[config.mk]
export PLATFORM = asap7
export DESIGN_NAME = buffer_read_sched
export DESIGN_NICKNAME = d
export VERILOG_FILES = /design/src/rtl/buffer_pkg.sv /design/src/rtl/buffer_read_sched_rr_arbiter.sv /design/src/rtl/buffer_read_sched.sv
export SDC_FILE = /design/constraint.sdc
export NUM_CORES = 1
export LEC_CHECK = 0
export BUFFER_PORTS_ARGS = -buffer_cell BUFx2_ASAP7_75t_R
export CAP_MARGIN = 10
export CORE_MARGIN = 1.2
export CORE_UTILIZATION = 46
export CORNER = WC
export DETAILED_ROUTE_END_ITERATION = 16
export SLEW_MARGIN = 40
export SYNTH_ARGS = -nofsm -noshare
export SYNTH_HDL_FRONTEND = slang
export SYNTH_SLANG_ARGS = --single-unit
[constraint.sdc]
# times in ps, capacitances in fF
create_clock -name clk -period 740 [get_ports clk]
set_input_delay 111 -clock clk [delete_from_list [all_inputs] [get_ports clk]]
set_output_delay 111 -clock clk [all_outputs]
set_load 5 [all_outputs]
[src/rtl/buffer_pkg.sv]
// Shared types and defaults for the packet-granular read scheduler.
package buffer_pkg;

    localparam int NUM_FLOWS_DEF = 4;
    localparam int FLOW_W_DEF    = $clog2(NUM_FLOWS_DEF);
    localparam int CNT_W_DEF     = 8;

    typedef logic [FLOW_W_DEF-1:0] flow_id_t;

    // IDLE: nothing offered; OFFER: rd_sel_valid high; ACTIVE: packet being drained
    typedef enum logic [1:0] {
        IDLE   = 2'd0,
        OFFER  = 2'd1,
        ACTIVE = 2'd2
    } sched_state_e;

    // Flow id following f, wrapping at n-1 back to 0.
    function automatic int next_flow(input int f, input int n);
        return (f + 1 >= n) ? 0 : f + 1;
    endfunction

endpackage

[src/rtl/buffer_read_sched_rr_arbiter.sv]
// Combinational round-robin pick: first requesting flow at or after rr_ptr_i.
module rr_arbiter #(
    parameter int NUM_FLOWS = 4,
    parameter int FLOW_W    = $clog2(NUM_FLOWS)
) (
    input  logic [NUM_FLOWS-1:0] req_i,
    input  logic [FLOW_W-1:0]    rr_ptr_i,
    output logic                 any_grant_o,
    output logic [FLOW_W-1:0]    grant_id_o
);

    // Walk flows starting at the pointer, wrapping, and keep the first requester.
    always_comb begin : arb
        int          idx;
        logic [FLOW_W-1:0] idx_w;
        logic        found;
        idx         = 0;
        idx_w       = '0;
        found       = 1'b0;
        any_grant_o = 1'b0;
        grant_id_o  = '0;
        for (int i = 0; i < NUM_FLOWS; i++) begin
            idx   = (int'(rr_ptr_i) + i) % NUM_FLOWS;
            idx_w = FLOW_W'(idx);
            if (!found && req_i[idx_w]) begin
                found      = 1'b1;
                grant_id_o = idx_w;
            end
        end
        any_grant_o = found;
    end

endmodule

[src/rtl/buffer_read_sched.sv]
// Round-robin, packet-granular scheduler choosing the next flow for buffer_read.
// Counts complete stored packets per flow, offers one flow, and holds the grant
// until the last beat of that packet is consumed.
//
// Handshake: rd_sel_valid/rd_sel_flow are registered and stay stable while
// rd_sel_valid is high and rd_sel_ready is low; the offer is never retracted.
// A cycle with rd_sel_valid & rd_sel_ready is the transfer; ready is ignored
// whenever no offer is outstanding.
module buffer_read_sched
    import buffer_pkg::*;
#(
    parameter int NUM_FLOWS = NUM_FLOWS_DEF,
    parameter int FLOW_W    = $clog2(NUM_FLOWS),
    parameter int CNT_W     = CNT_W_DEF
) (
    input  logic                 clk,
    input  logic                 rst,
    input  logic                 pkt_enq_valid,
    input  logic [FLOW_W-1:0]    pkt_enq_flow,
    input  logic [NUM_FLOWS-1:0] flow_enable,
    output logic                 rd_sel_valid,
    output logic [FLOW_W-1:0]    rd_sel_flow,
    input  logic                 rd_sel_ready,
    input  logic                 rd_pkt_done,
    output logic                 busy,
    output logic                 err_ovf,
    output logic                 err_unf
);

    localparam logic [CNT_W-1:0] CNT_MAX = '1;

    sched_state_e         state_q;
    logic                 rd_sel_valid_q;
    logic [FLOW_W-1:0]    rd_sel_flow_q;
    logic                 busy_q;
    logic [FLOW_W-1:0]    rr_ptr_q;
    logic                 err_ovf_q;
    logic                 err_unf_q;

    logic [CNT_W-1:0]     cnt_q [NUM_FLOWS];
    logic [CNT_W-1:0]     cnt_d [NUM_FLOWS];

    logic [NUM_FLOWS-1:0] enq_hit;
    logic [NUM_FLOWS-1:0] dec_hit;
    logic [NUM_FLOWS-1:0] eligible;
    logic                 done_active;
    logic                 ovf_hit;
    logic                 any_grant;
    logic [FLOW_W-1:0]    grant_id;

    assign done_active = rd_pkt_done && (state_q == ACTIVE);

    // Per-flow enqueue/dequeue strobes and eligibility from registered counts.
    always_comb begin
        enq_hit  = '0;
        dec_hit  = '0;
        eligible = '0;
        for (int f = 0; f < NUM_FLOWS; f++) begin
            enq_hit[f]  = pkt_enq_valid && (pkt_enq_flow == FLOW_W'(f));
            dec_hit[f]  = done_active && (rd_sel_flow_q == FLOW_W'(f));
            eligible[f] = flow_enable[f] && (cnt_q[f] != '0);
        end
    end

    // Next counter values: enq and done on the same flow cancel; saturate at max.
    always_comb begin
        cnt_d   = cnt_q;
        ovf_hit = 1'b0;
        for (int f = 0; f < NUM_FLOWS; f++) begin
            if (enq_hit[f] && !dec_hit[f]) begin
                if (cnt_q[f] == CNT_MAX) begin
                    ovf_hit = 1'b1;
                end else begin
                    cnt_d[f] = cnt_q[f] + CNT_W'(1);
                end
            end else if (dec_hit[f] && !enq_hit[f] && (cnt_q[f] != '0)) begin
                cnt_d[f] = cnt_q[f] - CNT_W'(1);
            end
        end
    end

    // Stored-packet counters.
    always_ff @(posedge clk or posedge rst) begin
        if (rst) begin
            for (int f = 0; f < NUM_FLOWS; f++) begin
                cnt_q[f] <= '0;
            end
        end else begin
            for (int f = 0; f < NUM_FLOWS; f++) begin
                cnt_q[f] <= cnt_d[f];
            end
        end
    end

    rr_arbiter #(
        .NUM_FLOWS (NUM_FLOWS),
        .FLOW_W    (FLOW_W)
    ) u_arb (
        .req_i       (eligible),
        .rr_ptr_i    (rr_ptr_q),
        .any_grant_o (any_grant),
        .grant_id_o  (grant_id)
    );

    // Scheduler FSM with registered offer, flow and busy outputs.
    always_ff @(posedge clk or posedge rst) begin
        if (rst) begin
            state_q        <= IDLE;
            rd_sel_valid_q <= 1'b0;
            rd_sel_flow_q  <= '0;
            busy_q         <= 1'b0;
            rr_ptr_q       <= '0;
        end else begin
            case (state_q)
                IDLE: begin
                    if (any_grant) begin
                        rd_sel_flow_q  <= grant_id;
                        rd_sel_valid_q <= 1'b1;
                        busy_q         <= 1'b1;
                        state_q        <= OFFER;
                    end
                end
                OFFER: begin
                    // Offer is held even if the flow gets disabled meanwhile.
                    if (rd_sel_ready) begin
                        rd_sel_valid_q <= 1'b0;
                        state_q        <= ACTIVE;
                    end
                end
                ACTIVE: begin
                    if (rd_pkt_done) begin
                        rr_ptr_q <= FLOW_W'(next_flow(int'(rd_sel_flow_q), NUM_FLOWS));
                        busy_q   <= 1'b0;
                        state_q  <= IDLE;
                    end
                end
                default: begin
                    rd_sel_valid_q <= 1'b0;
                    busy_q         <= 1'b0;
                    state_q        <= IDLE;
                end
            endcase
        end
    end

    // Sticky error flags: saturated enqueue, completion without an active packet.
    always_ff @(posedge clk or posedge rst) begin
        if (rst) begin
            err_ovf_q <= 1'b0;
            err_unf_q <= 1'b0;
        end else begin
            err_ovf_q <= err_ovf_q | ovf_hit;
            err_unf_q <= err_unf_q | (rd_pkt_done && (state_q != ACTIVE));
        end
    end

    assign rd_sel_valid = rd_sel_valid_q;
    assign rd_sel_flow  = rd_sel_flow_q;
    assign busy         = busy_q;
    assign err_ovf      = err_ovf_q;
    assign err_unf      = err_unf_q;

    a_offer_stable: assert property (@(posedge clk) disable iff (rst)
        (rd_sel_valid && !rd_sel_ready) |=> $stable(rd_sel_flow));

endmodule
==> impl_summary.log, run 1 <==
INFO  metric status = finished, final reports clean
INFO  metric die_boundary_width = ~12 um
INFO  metric setup_slack = around 130 ps
INFO  metric buffer_ports.inserted = 16
INFO  metric gr-total-overflow = 0
INFO  metric core_area = between 90 and 100 sq um
INFO  metric groute.usage.overall = 0.06807
INFO  metric crit_path_max_fanout = 10
INFO  metric ctsHoldBuffers = 0
INFO  metric ys_seq_area_frac = 0.3437
INFO  metric yosys_warnings = 1
INFO  metric fin_tns_setup = 0 ps
INFO  metric drive_above_1_share = 0.2417
INFO  metric whs = between 40 and 50 ps
INFO  metric place.gp.congestion = 0.5380
INFO  metric m4_usage = 0.01468
INFO  metric clock_latency = ~80 ps
INFO  metric finalCoreUtilization = 0.5281
INFO  metric wire_per_inst = 1.778 um
INFO  metric synth_cell_types = 41
INFO  metric finalHoldViolCount = 0
INFO  metric max_freq = between 1500 and 2000 MHz
INFO  metric p_per_area = 5644 mW/mm^2
INFO  metric total_number_of_vias = around 3,300
INFO  metric grt_util_m3 = 0.1394
INFO  metric critical_path.endpoint_type = register
INFO  metric synth.avg_cell_area = between 0.1 and 0.15 sq um
INFO  metric max-vdd-ir-drop = 2.071 mV
INFO  metric worst_r2r_endpoint = cnt_q[30]$_DFFE_PP0P_
INFO  metric top_level_ports = 17
INFO  metric timing.hold.worst.class = input pin to async pin
INFO  metric period_minus_slack = just over 600 ps
INFO  metric numnets_final = about 410
INFO  metric grt_pass1_wl = around 1.4 mm
INFO  metric syn-instance-count = 338
INFO  metric synth_seq_cells = 42
INFO  metric required = 798 ps
INFO  metric worstSetupStartpoint = state_q[0]$_DFFE_PP0P_
INFO  metric p_sw_frac = 0.4211
INFO  metric post-dp-hpwl = about 630 um
INFO  metric remaining_drc_errors = 0
INFO  metric placement.setup.worst_slack = between 100 and 150 ps
INFO  metric cts_tree = built
INFO  metric antenna_cells = 0
INFO  metric critPathCapture = cnt_q[30]$_DFFE_PP0P_
INFO  metric power.share.sequential = 0.453
INFO  metric cap_violations = 0
INFO  metric synth_ff_type = DFFASRHQNx1_ASAP7_75t_R
INFO  metric cts_inserted_buffers = 5
INFO  metric drt_wl_total = about 830 um
INFO  metric r2r-start = state_q[0]$_DFFE_PP0P_
INFO  metric timing.critical_path.arrival = roughly 670 ps
INFO  metric die_height = between 10 and 15 um
INFO  metric proportion_of_power_drawn_by_the_clock_network = 0.109
INFO  metric grt_max_degree = 27
INFO  metric globalRoutem2Util = 0.1608
INFO  metric tightest_slew = about 150 ps
INFO  metric power.switching = 121.9 uW
INFO  metric mostFrequentLayoutCells = 42 x DFFASRHQNx1_ASAP7_75t_R, 42 x TIEHIx1_ASAP7_75t_R, 40 x INVx1_ASAP7_75t_R
INFO  metric postCtsSetupRepairBufs = 0
INFO  metric dr.pass1.iters = 2
INFO  metric synth.cell_area = about 46 sq um
INFO  metric ant_nets = 0
INFO  metric viasPerCell = roughly 7.0
INFO  metric starting_utilization_of_the_core_area = 0.4770
INFO  metric ctsHtreeMaxLevel = 2
INFO  metric clock-sinks = 42
INFO  metric intPower = about 170 uW
INFO  metric share_comb_of_total_power = 0.439
INFO  metric total_die_area = 154.6 sq um
INFO  metric max-slew-margin-rel = 0.5403
INFO  metric maximum_number_of_buffers_from_clock_root_to_sink = 2
INFO  metric synth_async_sr_flop_share = 1.000
INFO  metric rows = 36
INFO  metric design_area = between 50 and 60 sq um
INFO  metric finalSetupViolations = 0
INFO  metric detailedRoute.firstIterationViolations = 47
INFO  metric post_cts.resized_instances = 0
INFO  metric cts-root-buf = BUFx2_ASAP7_75t_R
INFO  metric post-route-period-util = 0.8216
INFO  metric cts.reportedPaths.clkPinSlew = between 50 and 60 ps
INFO  metric layout-area-overhead-vs-synth = 10.70%
INFO  metric rrSetupSlack = 132 ps
INFO  metric grt_setup_unrepaired = false
INFO  metric setup.worst_path.start_class = register
INFO  metric p_leak = about 0.46 uW
INFO  metric number_of_global_route_vias_before_repair = between 2,000 and 3,000
INFO  metric placed_cell_area = 50.17 sq um
INFO  metric worstRegToRegCells = 8
INFO  metric grt.busiest_layer = M2
INFO  metric path_class = register to register
INFO  metric final-max-slew-violation-count = 0
INFO  metric fin_skew = around 8.0 ps
[power by group through the flow]
stage               Clock, uW  Sequential, uW  Combinational (uW)
floorplan                   0             117                 130
global placement            0             133                 126
detailed placement          0             133                 127
CTS                      32.2             131                 127
global route             34.1             134                 134
finish                   31.5             131                 127
[worst min-delay path by stage]
| stage | cells after the start | endpoint |
|---|---|---|
| global route | 2 | state_q[1]$_DFFE_PP0P_ |
| CTS | 2 | cnt_q[22]$_DFFE_PP0P_ |
| detailed placement | 1 | cnt_q[23]$_DFFE_PP0P_ |
| global placement | 1 | cnt_q[23]$_DFFE_PP0P_ |
| floorplan | 1 | cnt_q[31]$_DFFE_PP0P_ |
| finish | 2 | cnt_q[31]$_DFFE_PP0P_ |
[cell families after synthesis]
group,after synthesis,synth area share
compound gates,70,0.1668
fa+ha+maj,4,0.01763
simple gates,128,0.2782
buf+inv,62,0.08089
flops,42,0.3437
xor+xnor,31,0.1117
other cells,1,0.0009443
[layer usage]
metal  wire [um]  vias to the layer above
M4            57                       19
M1             -                     1234
M7             0                        -
M2           325                     1856
M6             0                        0
M3           423                      158
M5            21                        0
[critical path, stage by stage, from the launching register on]
cell	delay, ps
DFFASRHQNx1_ASAP7_75t_R	150
AND5x1_ASAP7_75t_R	108
NOR2x2_ASAP7_75t_R	39
INVx2_ASAP7_75t_R	42
FAx1_ASAP7_75t_R	64
OR5x1_ASAP7_75t_R	85
NAND2x1_ASAP7_75t_R	18
OA211x2_ASAP7_75t_R	44
XNOR2x1_ASAP7_75t_R	32
[registers in the layout, indices dropped and copies added (netlist names)]
signal and flops:
busy 1, cnt_q 32, err_ovf 1, err_unf 1
rd_sel_flow 2, rd_sel_valid 1, rr_ptr_q 2, state_q 2
[layout make-up]
type                       instances  area, sq um
fill                             537        45.82
multi-input combinational        233        26.61
sequential                        42        15.92
inverter                          48        2.391
tap                               72        2.100
tie                               42        1.837
timing repair buffer              20        1.604
clock buffer                       8       0.8165
[per-stage QoR]
step,instances,total power [uW]
after floorplan,379,246.9
after global placement,455,258.6
after detailed placement,455,259.3
after CTS,463,290.1
after global routing,465,302.4
final,465,289.4
[cells in the mapped netlist (3+ instances only)]
cell                     number  area, sq um
DFFASRHQNx1_ASAP7_75t_R      42        15.92
INVx1_ASAP7_75t_R            41        1.793
AO21x1_ASAP7_75t_R           22        1.925
NAND2x1_ASAP7_75t_R          22        1.925
OR4x1_ASAP7_75t_R            22        2.245
OR3x1_ASAP7_75t_R            17        1.487
OA21x2_ASAP7_75t_R           16        1.633
XNOR2x2_ASAP7_75t_R          14        2.245
OR5x1_ASAP7_75t_R            12        1.400
AND3x1_ASAP7_75t_R           10       0.8748
NOR2x1_ASAP7_75t_R           10       0.8748
AND4x1_ASAP7_75t_R            8       0.8165
AND5x1_ASAP7_75t_R            8       0.9331
AND2x2_ASAP7_75t_R            7       0.6124
OA211x2_ASAP7_75t_R           7       0.8165
XNOR2x1_ASAP7_75t_R           7        1.225
XOR2x1_ASAP7_75t_R            7        1.225
BUFx2_ASAP7_75t_R             6       0.4374
AOI21x1_ASAP7_75t_R           5       0.5832
AO21x2_ASAP7_75t_R            4       0.4082
AO32x1_ASAP7_75t_R            4       0.4666
BUFx3_ASAP7_75t_R             4       0.3499
BUFx6f_ASAP7_75t_R            4       0.5832
FAx1_ASAP7_75t_R              4       0.8165
INVx2_ASAP7_75t_R             3       0.1750
NAND3x1_ASAP7_75t_R           3       0.4811
NOR3x1_ASAP7_75t_R            3       0.4811
OAI22x1_ASAP7_75t_R           3       0.4374
XOR2x2_ASAP7_75t_R            3       0.4811
(Power assumes the default switching activity.)
==> run 2: changes to the inputs <==
==> constraint.sdc (replaced) <==
# times in ps, capacitances in fF
create_clock -name clk -period 610 [get_ports clk]
set_input_delay 91.5 -clock clk [delete_from_list [all_inputs] [get_ports clk]]
set_output_delay 91.5 -clock clk [all_outputs]
set_load 5 [all_outputs]
==> impl_summary.log, run 2 (synthesis gave the netlist of run 1 again) <==
INFO  metric status = finished, final reports clean
INFO  metric power.switching = 148.2 uW (+22%)
INFO  metric finalSetupViolations = 0 (unchanged)
INFO  metric required = 662 ps (-135 ps)
INFO  metric layout-area-overhead-vs-synth = 11.05%
INFO  metric viasPerCell = 7.045 (+0.27%)
INFO  metric share_comb_of_total_power = 0.444 (+0.005)
INFO  metric cts_inserted_buffers = 5 (unchanged)
INFO  metric dr.pass1.iters = 3 (+1)
INFO  metric wire_per_inst = 1.763 um (-0.85%)
INFO  metric final-max-slew-violation-count = 0 (unchanged)
INFO  metric antenna_cells = 0 (unchanged)
INFO  metric place.gp.congestion = 0.5558 (+3.3%)
INFO  metric setup.worst_path.start_class = register
INFO  metric max-vdd-ir-drop = 2.768 mV (+34%)
INFO  metric proportion_of_power_drawn_by_the_clock_network = 0.107 (-0.002)
INFO  metric post-dp-hpwl = 635.2 um (+1.6%)
INFO  metric maximum_number_of_buffers_from_clock_root_to_sink = 2 (unchanged)
INFO  metric clock-sinks = 42 (unchanged)
INFO  metric cpMostUsedCell = OR5x1_ASAP7_75t_R
INFO  metric timing.hold.worst.class = input pin to register
INFO  metric total_die_area = 154.6 sq um (unchanged)
INFO  metric ctsHoldBuffers = 0 (unchanged)
INFO  metric period_minus_slack = 574.8 ps (-33.20 ps)
INFO  metric m3_wirelength = 414 um (-2.1%)
INFO  metric clock_latency = 83 ps (about the same)
INFO  metric path_class = register to register
INFO  metric wl_m4 = 69 um (+21%)
INFO  metric cts_tree = built
INFO  metric p_per_area = 6868 mW/mm^2 (+22%)
INFO  metric max-slew-margin-rel = 0.5128 (-0.02754)
INFO  metric m2_length = 325 um (unchanged)
INFO  metric max_freq = 1740 MHz (+5.8%)
INFO  metric cts.reportedPaths.clkPinSlew = 54 ps (-5 ps)
INFO  metric drive_above_1_share = 0.2494 (+0.007640)
INFO  metric number_of_global_route_vias_before_repair = 2,840 (-3.5%)
INFO  metric core_area = 97.10 sq um (unchanged)
INFO  metric cts-root-buf = BUFx2_ASAP7_75t_R
INFO  metric detailedRoute.firstIterationViolations = 65 (+38%)
INFO  metric ctsHtreeMaxLevel = 2 (unchanged)
INFO  metric path_cells = BUFx2 -> OR5x1 -> AND2x4 -> INVx5 -> FAx1 -> OR5x1 -> AND3x1 -> AOI211x1 -> XNOR2x1
INFO  metric postCtsSetupRepairBufs = 0 (unchanged)
INFO  metric total_number_of_vias = 3,304 (+1.1%)
INFO  metric die_height = 12.43 um (unchanged)
INFO  metric grt_pass1_wl = 1.362 mm (-1.4%)
INFO  metric design_area = 51.44 sq um (+0.31%)
INFO  metric crit_path_max_fanout = 8 (-2)
INFO  metric drt_wl_total = 827 um (unchanged)
INFO  metric tightest_slew = 155.9 ps (+8.812 ps)
INFO  metric intPower = 204.6 uW (+22%)
INFO  metric critPathSlowestCell = DFFASRHQNx1_ASAP7_75t_R
INFO  metric critical_path.max_stage_delay = 125 ps (-25 ps)
INFO  metric whs = 32.95 ps (-10.93 ps)
INFO  metric critical_path.endpoint_type = register
INFO  metric largest-register = cnt_q
INFO  metric rows = 36 (unchanged)
INFO  metric groute.usage.overall = 0.06735 (-0.0007204)
INFO  metric numnets_final = 411 (+0.98%)
INFO  metric largest_register_ff_count = 32 (unchanged)
INFO  metric gr-total-overflow = 0 (unchanged)
INFO  metric remaining_drc_errors = 0 (unchanged)
INFO  metric timing.critical_path.arrival = 627 ps (-39 ps)
INFO  metric buffer_ports.inserted = 16 (unchanged)
INFO  metric grt_max_degree = 33 (+22%)
INFO  metric cap_violations = 0 (unchanged)
INFO  metric grt_setup_unrepaired = false
INFO  metric power.total = 353.3 uW (+22%)
INFO  metric mostFrequentLayoutCells = 42 x DFFASRHQNx1_ASAP7_75t_R, 42 x TIEHIx1_ASAP7_75t_R, 40 x INVx1_ASAP7_75t_R
INFO  metric starting_utilization_of_the_core_area = 0.4770 (unchanged)
INFO  metric die_boundary_width = 12.43 um (unchanged)
INFO  metric finalHoldViolCount = 0 (unchanged)
INFO  metric power.share.sequential = 0.449 (-0.004)
INFO  metric p_leak = 0.4587 uW (+0.56%)
INFO  metric p_sw_frac = 0.4195 (-0.001668)
INFO  metric ant_nets = 0 (unchanged)
INFO  metric post-route-period-util = 0.9423 (+0.1207)
INFO  metric fin_tns_setup = 0 ps (unchanged)
INFO  metric post_cts.resized_instances = 0 (unchanged)
INFO  metric top_level_ports = 17 (unchanged)
INFO  metric placed_cell_area = 50.62 sq um (+0.90%)
INFO  metric fin_skew = 10.77 ps (+2.809 ps)
## run 2: power by group through the flow
stage                     clock [uW]  sequential, uW  combinational (uW)
after floorplan                    0             142                 157
after global placement             0             161                 156
after detailed placement           0             161                 157
after CTS                       39.0             158                 157
after global routing            41.1             163                 165
final                           37.8             158                 157
## run 2: routing by layer
layer,GRT usage,share of wire
M2,0.1614,0.39
M3,0.1372,0.50
M4,0.01494,0.083
M5,0.01405,0.021
M6,0,0
M7,0,0
## run 2: worst paths after layout
kind                                             start                     end  slack, ps  cells past startpoint
worst max-delay path            state_q[1]$_DFFE_PP0P_    cnt_q[6]$_DFFE_PP0P_         35                      9
worst min register to register   cnt_q[31]$_DFFE_PP0P_   cnt_q[31]$_DFFE_PP0P_         89                      1
min in group asynchronous                          rst   cnt_q[11]$_DFFE_PP0P_         36                      2
max in group asynchronous                          rst    cnt_q[5]$_DFFE_PP0P_        446                      3
worst max register to register  state_q[1]$_DFFE_PP0P_    cnt_q[6]$_DFFE_PP0P_         35                      9
worst min-delay path                       rd_pkt_done  state_q[1]$_DFFE_PP0P_         33                      2
## run 2: final cells by class
cell class,count,area [sq um]
fill,544,45.66
multi-input combinational,233,26.61
sequential,42,15.92
inverter,48,2.406
tap,72,2.100
tie,42,1.837
timing repair buffer,24,1.750
clock buffer,8,0.8165
## run 2: per-stage QoR
stage,setup WS [ps],util,instances
finish,35.20,0.5297,469
detailed placement,40.07,0.5213,461
CTS,34.93,0.5297,469
floorplan,47.94,-,379
global placement,47.19,0.5212,461
global route,17.56,0.5297,469
## run 2: critical path: cells and delay by family, from the launching register on
| kind | cells | cell delay (ps) |
|---|---|---|
| flip-flops | 1 | 125 |
| AND/OR/NAND/NOR | 4 | 248 |
| adder cells (fa/ha/maj) | 1 | 30 |
| XOR/XNOR | 1 | 38 |
| buffers and inverters | 2 | 74 |
| AO/OA/AOI/OAI | 1 | 29 |
